===== config.mk =====
export PLATFORM = ihp-sg13g2
export DESIGN_NAME = multicycle_control
export DESIGN_NICKNAME = d
export VERILOG_FILES = /design/src/rtl/mc_pkg.sv /design/src/rtl/mc_opcode_class.sv /design/src/rtl/multicycle_control.sv
export SDC_FILE = /design/constraint.sdc
export NUM_CORES = 1
export LEC_CHECK = 0
export BUFFER_PORTS_ARGS = -buffer_cell sg13g2_buf_2
export CORE_AREA = 22 22 85 88
export DETAILED_ROUTE_END_ITERATION = 8
export DIE_AREA = 0 0 107 110
export GPL_TIMING_DRIVEN = 0
export PLACE_DENSITY_LB_ADDON = 0.15
export SLEW_MARGIN = 20
export SYNTH_ARGS = -nofsm -noshare
export SYNTH_HDL_FRONTEND = slang
export SYNTH_SLANG_ARGS = --single-unit

===== constraint.sdc =====
create_clock -name clk -period 1.2 [get_ports clk]
set_input_delay 0 -clock clk [delete_from_list [all_inputs] [get_ports clk]]
set_output_delay 0 -clock clk [all_outputs]
set_load 0.01 [all_outputs]

===== src/rtl/mc_pkg.sv =====
// Shared encodings for the multi-cycle MIPS control FSM: opcodes, states
// and datapath select codes.
package mc_pkg;

  localparam int STATE_BITS = 4;

  // IR[31:26] opcodes handled by the controller
  localparam logic [5:0] OP_RTYPE = 6'b000000;
  localparam logic [5:0] OP_LW    = 6'b100011;
  localparam logic [5:0] OP_SW    = 6'b101011;
  localparam logic [5:0] OP_ADDI  = 6'b001000;
  localparam logic [5:0] OP_BEQ   = 6'b000100;
  localparam logic [5:0] OP_BNE   = 6'b000101;
  localparam logic [5:0] OP_J     = 6'b000010;

  // IDLE must stay at 0 so reset and the debug port agree on "stopped"
  typedef enum logic [STATE_BITS-1:0] {
    S_IDLE   = 4'd0,
    S_FETCH  = 4'd1,
    S_DECODE = 4'd2,
    S_MEMADR = 4'd3,
    S_MEMRD  = 4'd4,
    S_MEMWB  = 4'd5,
    S_MEMWR  = 4'd6,
    S_EXEC   = 4'd7,
    S_ALUWB  = 4'd8,
    S_ADDIEX = 4'd9,
    S_ADDIWB = 4'd10,
    S_BRANCH = 4'd11,
    S_JUMP   = 4'd12
  } state_t;

  // ALU operation select
  localparam logic [1:0] ALU_ADD   = 2'b00;
  localparam logic [1:0] ALU_SUB   = 2'b01;
  localparam logic [1:0] ALU_FUNCT = 2'b10;

  // PC source select
  localparam logic [1:0] PC_ALU    = 2'b00;
  localparam logic [1:0] PC_ALUOUT = 2'b01;
  localparam logic [1:0] PC_JUMP   = 2'b10;

  // ALU B operand select
  localparam logic [1:0] SRCB_REG  = 2'b00;
  localparam logic [1:0] SRCB_FOUR = 2'b01;
  localparam logic [1:0] SRCB_IMM  = 2'b10;
  localparam logic [1:0] SRCB_IMM2 = 2'b11;

endpackage


===== src/rtl/mc_opcode_class.sv =====
// Combinational opcode classifier: one-hot instruction class plus an
// illegal flag for anything the controller does not sequence.
module mc_opcode_class
  import mc_pkg::*;
(
  input  logic [5:0] opcode,
  output logic       is_r,
  output logic       is_lw,
  output logic       is_sw,
  output logic       is_addi,
  output logic       is_beq,
  output logic       is_bne,
  output logic       is_j,
  output logic       illegal
);

  // Decode each supported opcode; illegal is the complement of all of them
  always_comb begin
    is_r    = (opcode == OP_RTYPE);
    is_lw   = (opcode == OP_LW);
    is_sw   = (opcode == OP_SW);
    is_addi = (opcode == OP_ADDI);
    is_beq  = (opcode == OP_BEQ);
    is_bne  = (opcode == OP_BNE);
    is_j    = (opcode == OP_J);
    illegal = ~(is_r | is_lw | is_sw | is_addi | is_beq | is_bne | is_j);
  end

endmodule


===== src/rtl/multicycle_control.sv =====
// Moore control FSM for a multi-cycle MIPS datapath. All datapath controls
// are decoded from the state register; only the memory-handshake cycles
// and the DECODE/BRANCH states also look at mem_ready / the IR opcode.
module multicycle_control
  import mc_pkg::*;
#(
  parameter int STATE_W = 4
) (
  input  logic               clk,
  input  logic               rst,
  input  logic               run,
  input  logic [5:0]         opcode,
  input  logic               zero,
  input  logic               mem_ready,
  output logic               mem_req,
  output logic               mem_we,
  output logic               iord,
  output logic               ir_write,
  output logic               pc_write,
  output logic               pc_write_eq,
  output logic               pc_write_ne,
  output logic [1:0]         pc_src,
  output logic               alu_src_a,
  output logic [1:0]         alu_src_b,
  output logic [1:0]         alu_op,
  output logic               reg_dst,
  output logic               mem_to_reg,
  output logic               reg_write,
  output logic               instr_done,
  output logic               illegal_op,
  output logic [STATE_W-1:0] state_o
);

  state_t state, next_state;
  logic   is_r, is_lw, is_sw, is_addi, is_beq, is_bne, is_j, op_illegal;

  // The zero flag steers the datapath's PC-write gate, not the sequencing
  logic unused_zero;
  assign unused_zero = zero;

  mc_opcode_class u_class (
    .opcode  (opcode),
    .is_r    (is_r),
    .is_lw   (is_lw),
    .is_sw   (is_sw),
    .is_addi (is_addi),
    .is_beq  (is_beq),
    .is_bne  (is_bne),
    .is_j    (is_j),
    .illegal (op_illegal)
  );

  // State register; reset forces IDLE so mem_req drops without waiting for an edge
  always_ff @(posedge clk or posedge rst) begin
    if (rst) state <= S_IDLE;
    else     state <= next_state;
  end

  assign state_o = STATE_W'(state);

  // Output decode and next-state selection
  always_comb begin
    mem_req     = 1'b0;
    mem_we      = 1'b0;
    iord        = 1'b0;
    ir_write    = 1'b0;
    pc_write    = 1'b0;
    pc_write_eq = 1'b0;
    pc_write_ne = 1'b0;
    pc_src      = PC_ALU;
    alu_src_a   = 1'b0;
    alu_src_b   = SRCB_REG;
    alu_op      = ALU_ADD;
    reg_dst     = 1'b0;
    mem_to_reg  = 1'b0;
    reg_write   = 1'b0;
    instr_done  = 1'b0;
    illegal_op  = 1'b0;
    next_state  = S_IDLE;
    case (state)
      S_IDLE: begin
        next_state = run ? S_FETCH : S_IDLE;
      end
      S_FETCH: begin
        // PC+4 computed in parallel; IR/PC only commit on the ready cycle
        mem_req    = 1'b1;
        alu_src_b  = SRCB_FOUR;
        ir_write   = mem_ready;
        pc_write   = mem_ready;
        next_state = mem_ready ? S_DECODE : S_FETCH;
      end
      S_DECODE: begin
        // Speculatively form the branch target into ALUOut
        alu_src_b  = SRCB_IMM2;
        illegal_op = op_illegal;
        if (is_lw || is_sw)  next_state = S_MEMADR;
        else if (is_r)       next_state = S_EXEC;
        else if (is_addi)    next_state = S_ADDIEX;
        else if (is_beq || is_bne) next_state = S_BRANCH;
        else if (is_j)       next_state = S_JUMP;
        else                 next_state = run ? S_FETCH : S_IDLE;
      end
      S_MEMADR: begin
        alu_src_a  = 1'b1;
        alu_src_b  = SRCB_IMM;
        next_state = is_lw ? S_MEMRD : S_MEMWR;
      end
      S_MEMRD: begin
        mem_req    = 1'b1;
        iord       = 1'b1;
        next_state = mem_ready ? S_MEMWB : S_MEMRD;
      end
      S_MEMWB: begin
        reg_write  = 1'b1;
        mem_to_reg = 1'b1;
        instr_done = 1'b1;
        next_state = run ? S_FETCH : S_IDLE;
      end
      S_MEMWR: begin
        // A store retires in the cycle memory accepts it
        mem_req    = 1'b1;
        mem_we     = 1'b1;
        iord       = 1'b1;
        instr_done = mem_ready;
        if (mem_ready) next_state = run ? S_FETCH : S_IDLE;
        else           next_state = S_MEMWR;
      end
      S_EXEC: begin
        alu_src_a  = 1'b1;
        alu_op     = ALU_FUNCT;
        next_state = S_ALUWB;
      end
      S_ALUWB: begin
        reg_write  = 1'b1;
        reg_dst    = 1'b1;
        instr_done = 1'b1;
        next_state = run ? S_FETCH : S_IDLE;
      end
      S_ADDIEX: begin
        alu_src_a  = 1'b1;
        alu_src_b  = SRCB_IMM;
        next_state = S_ADDIWB;
      end
      S_ADDIWB: begin
        reg_write  = 1'b1;
        instr_done = 1'b1;
        next_state = run ? S_FETCH : S_IDLE;
      end
      S_BRANCH: begin
        // IR is still stable here, so the opcode picks the branch sense
        alu_src_a   = 1'b1;
        alu_op      = ALU_SUB;
        pc_src      = PC_ALUOUT;
        pc_write_eq = is_beq;
        pc_write_ne = is_bne;
        instr_done  = 1'b1;
        next_state  = run ? S_FETCH : S_IDLE;
      end
      S_JUMP: begin
        pc_write   = 1'b1;
        pc_src     = PC_JUMP;
        instr_done = 1'b1;
        next_state = run ? S_FETCH : S_IDLE;
      end
      default: next_state = S_IDLE;
    endcase
  end

endmodule


* Word-level counts from Yosys, hierarchy flattened
Index checks and enable logic that the tools add are counted.
** Word-level totals
- Flip-flop bits (word level) :: 4
- Input port bits :: 11
- Word-level logic and storage cells :: 64
** Cells by class
- Equal/unequal tests :: 18
- Multiplexer cells :: 27
- Bitwise gates (word level) :: 7
- Reduce and logical (&&, ||, !) cells :: 11
** Operators by type and width (number)
- 4-bit one-hot mux with 8 select lines :: 1
- 4-bit == test (second input constant) :: 5
- 4-bit two-way mux :: 5
- 4-bit by 3-bit == test with 1-bit output (second input constant) :: 4
- 1-bit two-way mux :: 13
- 6-bit by 3-bit == test with 1-bit output (second input constant) :: 2
- 6-bit == test (second input constant) :: 2
- 4-bit by 2-bit == test with 1-bit output (second input constant) :: 2
- 2-bit one-hot mux with 2 select lines :: 2
- 6-bit by 2-bit == test with 1-bit output (second input constant) :: 1
- 6-bit by 4-bit == test with 1-bit output (second input constant) :: 1
- 6-bit zero test :: 1
- 1-bit OR :: 6
- 2-bit one-hot mux with 3 select lines :: 1
- 3-bit OR reduction :: 2
- 6-bit OR reduction :: 1
- 5-bit OR reduction :: 1
- 4-bit by 1-bit == test with 1-bit output (second input constant) :: 1
- 4-bit zero test :: 1
- 2-bit two-way mux :: 2
- 1-bit one-hot mux with 2 select lines :: 2
- 2-bit OR reduction :: 2
- 4-bit OR reduction :: 1
- 3-bit two-way mux :: 1
- other kinds (2) :: 3

* Depth between registers and ports, before layout
Gate-level depths: netlist of run 1.
- Depth after elaboration :: 9
- Mapped depth :: 6

* Modules after synthesis
From an unflattened synthesis of run 1, not the netlist that was laid out.
** Second synthesis, totals
- Cells, all modules :: 106
- Area, all modules :: 1155.7 um2
** By module, submodules not included
- multicycle_control :: instances 1, cells each 85, area an instance 945.2 um2, sequential area each 196.0 um2
- mc_opcode_class :: instances 1, cells each 21, area an instance 210.5 um2, sequential area each 0.0 um2

* Least setup slack after synthesis of run 1
OpenSTA, ideal clock, no wires.
- Path kind :: register to register
- From :: reg state[0] (netlist: state_o[0])
- To :: reg state[3] (netlist: state_o[3])
- Setup time :: 127 ps
- Arrival :: 668 ps
- Setup slack :: 405 ps
- Cell stages (with the launch flop) :: 6
- Buffers on the path :: 1
- Clock period less this slack :: 795 ps
- Cell sequence :: dfrbpq_1 > buf_8 > nand2_1 > nor2_1 > a21oi_1 > o21ai_1
** On the way
- Longest elaborated chain between the ends :: 3
** RTL lines
- from (decl) :: RTL line multicycle_control.sv:34 : state_t state, next_state;
- from (signal assigned) :: RTL line multicycle_control.sv:56 : else state <= next_state;
- 4-bit == test, or another cell as far along :: RTL line multicycle_control.sv:80 : case (state)
- 6-bit OR reduction (no line)
- 4-bit one-hot mux with 8 select lines (*) :: RTL line multicycle_control.sv:80
- via next_state[3] :: RTL line multicycle_control.sv:34
The timed path passes the listed nets; every way through them passes the cells marked *.

* Worst setup path after layout of run 1
- From :: reg state[1] (netlist: state_o[1])
- To :: reg state[0] (netlist: state_o[0])
Same word-level chain as after synthesis.

==> results of run 1 <==
==> layer usage <==
metal | up-vias | global-route usage (%)
Metal1 | 427 | -
Metal2 | 344 | 9.72
Metal3 | 9 | 5.99
Metal4 | 0 | 0
Metal5 | - | 0
==> per-stage QoR <==
step	setup WS, ns	total power [W]	util (%)	hold WS [ns]	area [µm²]
after floorplan	0.405	0.000732	-	0.0353	1160
after global placement	0.309	0.000983	35.8	0.183	1450
after detailed placement	0.144	0.000994	36.5	0.185	1480
after CTS	0.0257	0.00108	37.2	0.0454	1500
after global routing	0.0267	0.00116	37.5	0.0613	1520
final	0.122	0.00107	37.5	0.0434	1520
==> worst min path at each step <==
stage,depth (start not counted),startpoint,slack [ns],end
floorplan,1,opcode[0],0.04,pc_write_eq
global placement,3,run,0.18,state_o[0]
detailed placement,3,run,0.19,state_o[0]
CTS,3,run,0.05,state_o[0]
global route,3,run,0.06,state_o[0]
finish,3,run,0.04,state_o[0]
==> area by class of cell <==
cell class,count,area [µm²]
clock buffer,3,27.2
timing repair buffer,36,321
buffer,6,111
fill,307,2520
sequential,4,198
inverter,6,32.7
multi-input combinational,86,827
==> logic make-up (layout without fill, tap and decap cells) <==
group	after synthesis	count (layout)	synth area share, %
compound gates	29	29	24.6
buf+inv	12	51	12.4
flops	4	4	17.0
simple gates	57	57	46.0
==> worst max-delay path, stage by stage (launching register included) <==
cell and delay, ns:
dfrbpq_1 0.23, buf_8 0.10, buf_1 0.17, nor2_2 0.11, a21oi_1 0.09, o21ai_1 0.07, nor3_1 0.12, o21ai_1 0.07
==> power breakdown <==
group / internal, W / switching (W)
combinational: 0.000332 / 0.000378
sequential: 0.000243 / 0.0000404
clock: 0.0000486 / 0.0000307
==> layout by cell type (no fill, tap or decap), drive strengths merged, types with 2 or more instances in the layout <==
cell type and n:
and3 3, nor2 17, a22oi 2, or2 2, nor3 6, o21ai 13, a21o 2, inv 6
nor2b 8, nand2b 6, nand2 9, dfrbpq 4, and2 3, a21oi 10, buf 45, a221oi 2
==> synthesized netlist by cell type <==
master,instances
dfrbpq_1,4
nand3_1,1
nor2_1,13
nor2b_1,6
nor3_1,4
nand4_1,1
a21o_1,2
nand2b_2,1
a22oi_1,2
nor3_2,2
nand2_1,8
nand3b_1,1
buf_1,1
nor2_2,4
a221oi_1,2
or2_1,2
and3_1,3
nor2b_2,2
nand2_2,1
buf_8,4
and2_1,3
nand2b_1,5
a21oi_1,10
inv_1,6
o21ai_1,13
buf_2,1
==> summary.md, run 1 <==
| Metric | Value |
|---|---|
| Share of the synthesized area in the top cell type | `17.0%` |
| Clock Latency Late Sink | `0.13 ns` |
| Minimum clock period | `1.08 ns` |
| Tightest Pin Transition | `0.185 ns` |
| Grt ovf | `0` |
| Largest area contributor in the netlist | `dfrbpq_1` |
| Seq cells post-synth | `4` |
| Row count | `17` |
| Die area | `11800 µm²` |
| Maximum VDD drop | `2.07 mV` |
| Placed Instances | `138` |
| Worst reg2reg path depth | `7` |
| Final setup vio count | `0` |
| Maximum capacitance violations | `0` |
| Port Buf Inserts | `32` |
| Via count | `780` |
| Pleak | `159 nW` |
| Initial Util | `28.6%` |
| GP Congestion | `0.513` |
| First drt pass iteration count | `4` |
| Nets | `154` |
| RSZ-0062 raised after global routing | `no` |
| I/O pin count | `34` |
| Tcrit/Tclk final | `89.8%` |
| Clock Tree Buf Depth | `2` |
| First-pass GRT wire length | `5100 µm` |
| Synth unique cells | `26` |
| Syn. warnings | `1` |
| Core area | `4040 µm²` |
| Worst path arrival time | `1.09 ns` |
| Max-slew headroom | `92.6%` |
| Post-synth net total | `113` |
| Share of layout cells above drive strength 1 | `38.3%` |
| Fin. max-slew vios | `0` |
| Worst setup SP type | `register` |
| Fmax | `0.928 GHz` |
| Syn Std Cell Area | `1160 µm²` |
| Largest net degree at the start of global routing | `9` |
| Syn Inst Count | `102` |
| Htree depth | `1` |
| Critical Path Sink Type | `register` |
| Max reg flops | `4` |
| Flop2flop setup slack | `0.12 ns` |
| Iter 0 DRT Violations | `47` |
| Root Driver | `buf_2` |
| Synth Area per Inst | `11.3 µm²` |
| Top post-synthesis cells by area | `dfrbpq_1 17%, o21ai_1 10%, buf_8 8.2%` |
| Worst-path fanout max | `8` |
| Tapcell count | `0` |
| Clock transition at the registers of the reported paths | `0.03 ns` |
| Number of global-route vias before repair | `843` |
| TritonCTS Sinks | `4` |
| DR DRC count | `0` |
| Type of the worst min-delay path | `in2reg` |
| WL Metal3 | `1450 µm` |
| Final wirelength | `3190 µm` |
| Critical path class | `reg2reg` |
| Max-fanout violation count | `0` |
| Clock skew after layout | `0.000109 ns` |
| Worst r2r dst | `state_o[0]` |
| Antenna diodes | `0` |
| Reg2reg start | `state_o[1]` |
| Routed WL per cell | `22.6 µm` |
| Total track usage | `3.83%` |
| Metal2 wire length | `1720 µm` |
| Hold buffers post-CTS | `0` |
| Critical Path Start | `state_o[1]` |
| Antenna violations before repair | `0` |
| Hold Violations, Final | `0` |
| Setup_tns | `0 ns` |
| Final Non-Filler Cells | `141` |
| CTS tree | `done` |
| Antenna viol nets, final | `0` |
| Width of the die | `107 µm` |
| Post-DP HPWL | `2680 µm` |
| Required @ worst endpoint | `1.22 ns` |
| Metal4 routed WL | `20 µm` |
| Via density | `5.53` |
| Area growth syn-to-layout | `31.2%` |
| Cts bufs inserted | `3` |
| Status | `completed` |
| CP Capture Point | `state_o[0]` |
| P per Cell Area | `708 nW/µm²` |
| Register area share after synthesis | `17.0%` |
| Setup bufs post-CTS | `0` |
| Die Ht | `110 µm` |
| Post-cts resize count | `1` |
| Max Used Layer | `Metal4` |
Power figures use the tool's default switching activity.
==> inputs of run 2 (changes only) <==
CORE_AREA = 20 20 83 86   (was 22 22 85 88)
DIE_AREA = 0 0 103 106   (was 0 0 107 110)
==> summary.md, run 2 (synthesis results as in run 1) <==
| Metric | Value |
|---|---|
| Status | `completed` |
| Nets | `154 (unchanged)` |
| Required @ worst endpoint | `1.20 ns (-0.02 ns)` |
| First-pass GRT wire length | `5000 µm (-1.8%)` |
| Hold Violations, Final | `0 (unchanged)` |
| Via density | `5.52 (-0.13%)` |
| RSZ-0062 raised after global routing | `no` |
| Flop2flop setup slack | `0.12 ns (about the same)` |
| Hold buffers post-CTS | `0 (unchanged)` |
| Max-slew headroom | `92.6% (about the same)` |
| Final setup vio count | `0 (unchanged)` |
| Routed WL per cell | `22.0 µm (-2.7%)` |
| Fmax | `0.915 GHz (-1.4%)` |
| Reg2reg start | `state_o[1]` |
| Post-cts resize count | `0 (-1)` |
| DR DRC count | `0 (unchanged)` |
| FF/Latch Area | `200 µm² (+0.92%)` |
| Share of layout cells above drive strength 1 | `38.3% (unchanged)` |
| Filler cell count | `271 (-12%)` |
| Row count | `16 (-1)` |
| Critical path's slowest cell | `dfrbpq_1` |
| Iter 0 DRT Violations | `42 (-11%)` |
| Worst-path fanout max | `8 (unchanged)` |
| Port Buf Inserts | `32 (unchanged)` |
| Largest net degree at the start of global routing | `9 (unchanged)` |
| CTS tree | `done` |
| Worst r2r dst | `state_o[0]` |
| Worst Hold Path Cells | `3 (unchanged)` |
| Max reg flops | `4 (unchanged)` |
| Tapcell count | `0 (unchanged)` |
| Total track usage | `4.04% (+0.21 points)` |
| Max-fanout violation count | `0 (unchanged)` |
| Die area | `10900 µm² (-7.2%)` |
| Setup_tns | `0 ns (unchanged)` |
| GP Congestion | `0.509 (-0.62%)` |
| P per Cell Area | `703 nW/µm² (-0.62%)` |
| Critical path cell sequence | `buf_8 > buf_1 > nand2_2 > nor3_1 > nor2b_1 > buf_2` |
| Htree depth | `1 (unchanged)` |
| Width of the die | `103 µm (-3.7%)` |
| Most frequent cells in the layout | `37 x buf_2, 13 x nor2_1, 13 x o21ai_1` |
| Area growth syn-to-layout | `30.8%` |
| Antenna diodes | `0 (unchanged)` |
| Post-DP HPWL | `2650 µm (-1.2%)` |
| TritonCTS Sinks | `4 (unchanged)` |
| Setup bufs post-CTS | `0 (unchanged)` |
| Antenna violations before repair | `0 (unchanged)` |
| Minimum clock period | `1.09 ns (+0.0153 ns)` |
| Cts bufs inserted | `3 (unchanged)` |
| Initial Util | `30.6% (+2.0 points)` |
| Core area | `3770 µm² (-6.6%)` |
| Hold endpoint | `state_o[0]` |
| Worst reg2reg path depth | `7 (unchanged)` |
| Number of global-route vias before repair | `809 (-4.0%)` |
| Critical path class | `reg2out` |
| Clock Latency Late Sink | `0.13 ns (about the same)` |
| Tightest Pin Transition | `0.187 ns (+0.00192 ns)` |
| Fin. max-slew vios | `0 (unchanged)` |
| First drt pass iteration count | `4 (unchanged)` |
| Worst path arrival time | `1.09 ns (about the same)` |
| Clock skew after layout | `0.000987 ns (+0.000878 ns)` |
| Clock transition at the registers of the reported paths | `0.03 ns (about the same)` |
| Grt ovf | `0 (unchanged)` |
| Worst setup SP type | `register` |
| Placed Area | `1480 µm² (unchanged)` |
| Antenna viol nets, final | `0 (unchanged)` |
| Multi-input logic area | `820 µm² (-0.88%)` |
| Die Ht | `106 µm (-3.6%)` |
| CP peak stage delay | `0.22 ns (about the same)` |
| Pleak | `146 nW (-8.4%)` |
| Type of the worst min-delay path | `in2reg` |
| Via count | `779 (-0.13%)` |
| Hold Path Origin | `run` |
| Maximum VDD drop | `5.68 mV (+170%)` |
| Commonest non-fill, non-tap cell in the layout | `buf_2` |
| I/O pin count | `34 (unchanged)` |
| Root Driver | `buf_2` |
| Maximum capacitance violations | `0 (unchanged)` |
| Clock Tree Buf Depth | `2 (unchanged)` |
| Critical Path Sink Type | `output pin` |
| Tcrit/Tclk final | `91.1% (+1.3 points)` |
| Final instance area | `1510 µm² (-0.36%)` |
| Final wirelength | `3100 µm (-2.7%)` |
==> run 2: worst max-delay path by stage <==
| stage | startpoint | end | slack (ns) | cells after the start |
|---|---|---|---|---|
| final | state_o[1] | pc_write_eq | 0.11 | 6 |
| after global routing | state_o[1] | pc_write_eq | 0.01 | 6 |
| after detailed placement | state_o[1] | state_o[0] | 0.14 | 7 |
| after global placement | state_o[0] | state_o[0] | 0.31 | 5 |
| after floorplan | state_o[0] | state_o[3] | 0.41 | 5 |
| after CTS | state_o[0] | pc_write_eq | 0.009 | 6 |
==> run 2: through the flow <==
step | total power (W) | setup WS (ns) | utilization [%] | std cells | hold slack, ns
after floorplan | 0.000732 | 0.405 | - | 102 | 0.0353
after global placement | 0.000980 | 0.313 | 38.3 | 134 | 0.184
after detailed placement | 0.000992 | 0.135 | 39.1 | 138 | 0.182
after CTS | 0.00107 | 0.00929 | 39.8 | 141 | 0.0424
after global routing | 0.00116 | 0.0125 | 40.0 | 141 | 0.0481
final | 0.00106 | 0.107 | 40.0 | 141 | 0.0426
==> run 2: cell type report <==
| cell class | count | share of cell area [%] |
|---|---|---|
| Clock buffer | 3 | 1.80 |
| Inverter | 6 | 2.16 |
| Sequential cell | 4 | 13.2 |
| Buffer | 6 | 7.32 |
| Timing Repair Buffer | 36 | 21.2 |
| Multi-Input combinational cell | 86 | 54.3 |
==> run 2: layer usage <==
| layer | global-route usage (%) | vias to the layer above | routed length [µm] |
|---|---|---|---|
| Metal4 | 0 | 0 | 53 |
| Metal1 | - | 427 | - |
| Metal3 | 5.96 | 8 | 1380 |
| Metal2 | 10.9 | 344 | 1670 |
| Metal5 | 0 | - | 0 |
==> run 2: critical path, delay by kind of cell (launching register included) <==
family / cells / cell delay (ns)
buffers and inverters: 3 / 0.37
AND/OR/NAND/NOR: 3 / 0.37
flip-flops: 1 / 0.22
==> run 2: power breakdown <==
group	internal [W]	switching [W]	total, W
clock	0.0000486	0.0000289	0.0000776
combinational	0.000332	0.000370	0.000702
sequential	0.000244	0.0000387	0.000283
total	0.000625	0.000438	0.00106
==> inputs of run 3 (changes only) <==
REMOVE_ABC_BUFFERS = 1   (was unset)
==> summary.md, run 3 (synthesis results as in run 1) <==
| Metric | Value |
|---|---|
| Status | `completed` |
| Critical path class | `reg2out` |
| GP Congestion | `0.501 (-1.6%)` |
| Maximum capacitance violations | `0 (unchanged)` |
| Area growth syn-to-layout | `23.2%` |
| Via density | `5.61 (+1.5%)` |
| Htree depth | `1 (unchanged)` |
| Width of the die | `103 µm (unchanged)` |
| Fin. max-slew vios | `0 (unchanged)` |
| Iter 0 DRT Violations | `45 (+7.1%)` |
| Worst reg2reg path depth | `7 (unchanged)` |
| Cts bufs inserted | `3 (unchanged)` |
| Maximum VDD drop | `3.02 mV (-47%)` |
| Antenna diodes | `0 (unchanged)` |
| Required @ worst endpoint | `1.20 ns (about the same)` |
| Hold buffers post-CTS | `0 (unchanged)` |
| Number of global-route vias before repair | `785 (-3.0%)` |
| Filler cell count | `273 (+0.74%)` |
| Tightest Pin Transition | `0.163 ns (-0.0233 ns)` |
| Critical Path Sink Type | `output pin` |
| First drt pass iteration count | `4 (unchanged)` |
| Fmax | `0.924 GHz (+1.0%)` |
| Reg2reg start | `state_o[3]` |
| Via count | `774 (-0.64%)` |
| Die area | `10900 µm² (unchanged)` |
| Row count | `16 (unchanged)` |
| Root Driver | `buf_2` |
| Largest net degree at the start of global routing | `9 (unchanged)` |
| CP peak stage delay | `0.19 ns (-0.03 ns)` |
| Setup WS post-layout | `0.118 ns (+0.0111 ns)` |
| Pleak | `149 nW (+2.1%)` |
| CTS tree | `done` |
| Final setup vio count | `0 (unchanged)` |
| I/O pin count | `34 (unchanged)` |
| Max-fanout violation count | `0 (unchanged)` |
| Post-DP HPWL | `2580 µm (-2.6%)` |
| Die Ht | `106 µm (unchanged)` |
| Worst path top cell family by delay | `simple AND/OR/NAND/NOR gates` |
| P per Cell Area | `696 nW/µm² (-0.98%)` |
| Worst slack at placement | `0.0676 ns (-0.0679 ns)` |
| Critical path's slowest cell | `dfrbpq_1` |
| Hold Violations, Final | `0 (unchanged)` |
| Port Buf Inserts | `32 (unchanged)` |
| Tcrit/Tclk final | `90.1% (-0.92 points)` |
| Worst setup SP type | `register` |
| Minimum clock period | `1.08 ns (-0.0111 ns)` |
| Worst Hold Path Cells | `3 (unchanged)` |
| Clock Tree Buf Depth | `2 (unchanged)` |
| FF/Latch Area | `196 µm² (-1.8%)` |
| Grt ovf | `0 (unchanged)` |
| TritonCTS Sinks | `4 (unchanged)` |
| Routed WL per cell | `22.4 µm (+1.8%)` |
| Share of layout cells above drive strength 1 | `34.8% (-3.5 points)` |
| Commonest non-fill, non-tap cell in the layout | `buf_2` |
| Multi-input logic area | `816 µm² (-0.44%)` |
| Most frequent cells in the layout | `37 x buf_2, 13 x nor2_1, 13 x o21ai_1` |
| Hold endpoint | `state_o[0]` |
| Setup_tns | `0 ns (unchanged)` |
| Worst r2r dst | `state_o[0]` |
| Clock Latency Late Sink | `0.13 ns (about the same)` |
| Type of the worst min-delay path | `in2reg` |
| Tapcell count | `0 (unchanged)` |
| Critical path cell sequence | `buf_2 > buf_2 > nand2b_1 > nor3_1 > nor2b_1 > buf_2` |
| Worst path arrival time | `1.08 ns (about the same)` |
| Clock skew after layout | `0.000996 ns (+0.00000855 ns)` |
| Antenna violations before repair | `0 (unchanged)` |
| Antenna viol nets, final | `0 (unchanged)` |
| Nets | `151 (-1.9%)` |
| Core area | `3770 µm² (unchanged)` |
| Flop2flop setup slack | `0.13 ns (about the same)` |
| Worst-path fanout max | `8 (unchanged)` |
| Max reg flops | `4 (unchanged)` |
| Worst Path Buf+Inv | `3 (unchanged)` |
| Hold Path Origin | `run` |
| Total track usage | `4.05% (+0.0096 points)` |
| DR DRC count | `0 (unchanged)` |
| Final wirelength | `3090 µm (-0.39%)` |
| Cell mode on critical path | `buf_2` |
| Initial Util | `30.6% (unchanged)` |
| Max-slew headroom | `93.5% (+0.93 points)` |
| First-pass GRT wire length | `4930 µm (-1.4%)` |
| RSZ-0062 raised after global routing | `no` |
| Clock transition at the registers of the reported paths | `0.03 ns (about the same)` |
[run 3: changes by cell type in the layout (fill, tap and decap cells not counted)]
cell / previous run / this run
buf_8: 4 / 0
dfrbpq_1: 2 / 4
dfrbpq_2: 2 / 0
buf_4: 0 / 1
nand2_1: 7 / 8
nand2_2: 2 / 1
[run 3: worst max path at each step]
stage	endpoint	from	slack, ns	cells after the start
floorplan	state_o[0]	state_o[1]	0.33	5
CTS	pc_write_eq	state_o[2]	0.02	6
global route	pc_write_eq	state_o[2]	0.006	6
detailed placement	state_o[0]	state_o[1]	0.07	7
global placement	state_o[0]	state_o[1]	0.18	5
finish	pc_write_eq	state_o[2]	0.12	6
[run 3: through the flow]
stage / utilization, % / power (W) / cell area [µm²] / std cells / hold slack, ns
6_report: 37.7 / 0.000992 / 1420 / 138 / 0.0386
3_3_place_gp: 35.4 / 0.000874 / 1340 / 128 / 0.183
5_1_grt: 37.7 / 0.00109 / 1420 / 138 / 0.0346
4_1_cts: 37.6 / 0.000994 / 1420 / 139 / 0.0371
3_5_place_dp: 36.9 / 0.000908 / 1390 / 136 / 0.180
2_1_floorplan: - / 0.000641 / 1050 / 96 / 0.0353
[run 3: cell type report]
class,instances,area share [%]
inverters,6,2.29
repair buffers,39,24.7
clock buffers,3,1.91
multi-input cells,86,57.3
flip-flops and latches,4,13.8
[run 3: routing by layer]
layer	share of wire [%]	global-route usage [%]	vias to the layer above	routed length [µm]
Metal5	0	0	-	0
Metal3	45	6.45	5	1400
Metal4	0.65	0	0	20
Metal2	54	10.3	348	1670
Metal1	-	-	421	-
[run 3: repair_timing]
| action | CTS | global route |
|---|---|---|
| gates resized for setup | 0 | 4 |
| setup endpoints to repair | 0 | 5 |
| endpoints found under the hold margin | 0 | 0 |
| setup buffers | 0 | 0 |
[run 3: power breakdown]
part           internal [W]  switching (W)
clock network     0.0000487      0.0000327
logic              0.000272       0.000374
registers          0.000240      0.0000248
[run 3: worst min-delay path: cells and delay by family]
| kind | cells | cell delay, ns |
|---|---|---|
| buf+inv | 2 | 0.09 |
| compound gates | 1 | 0.05 |
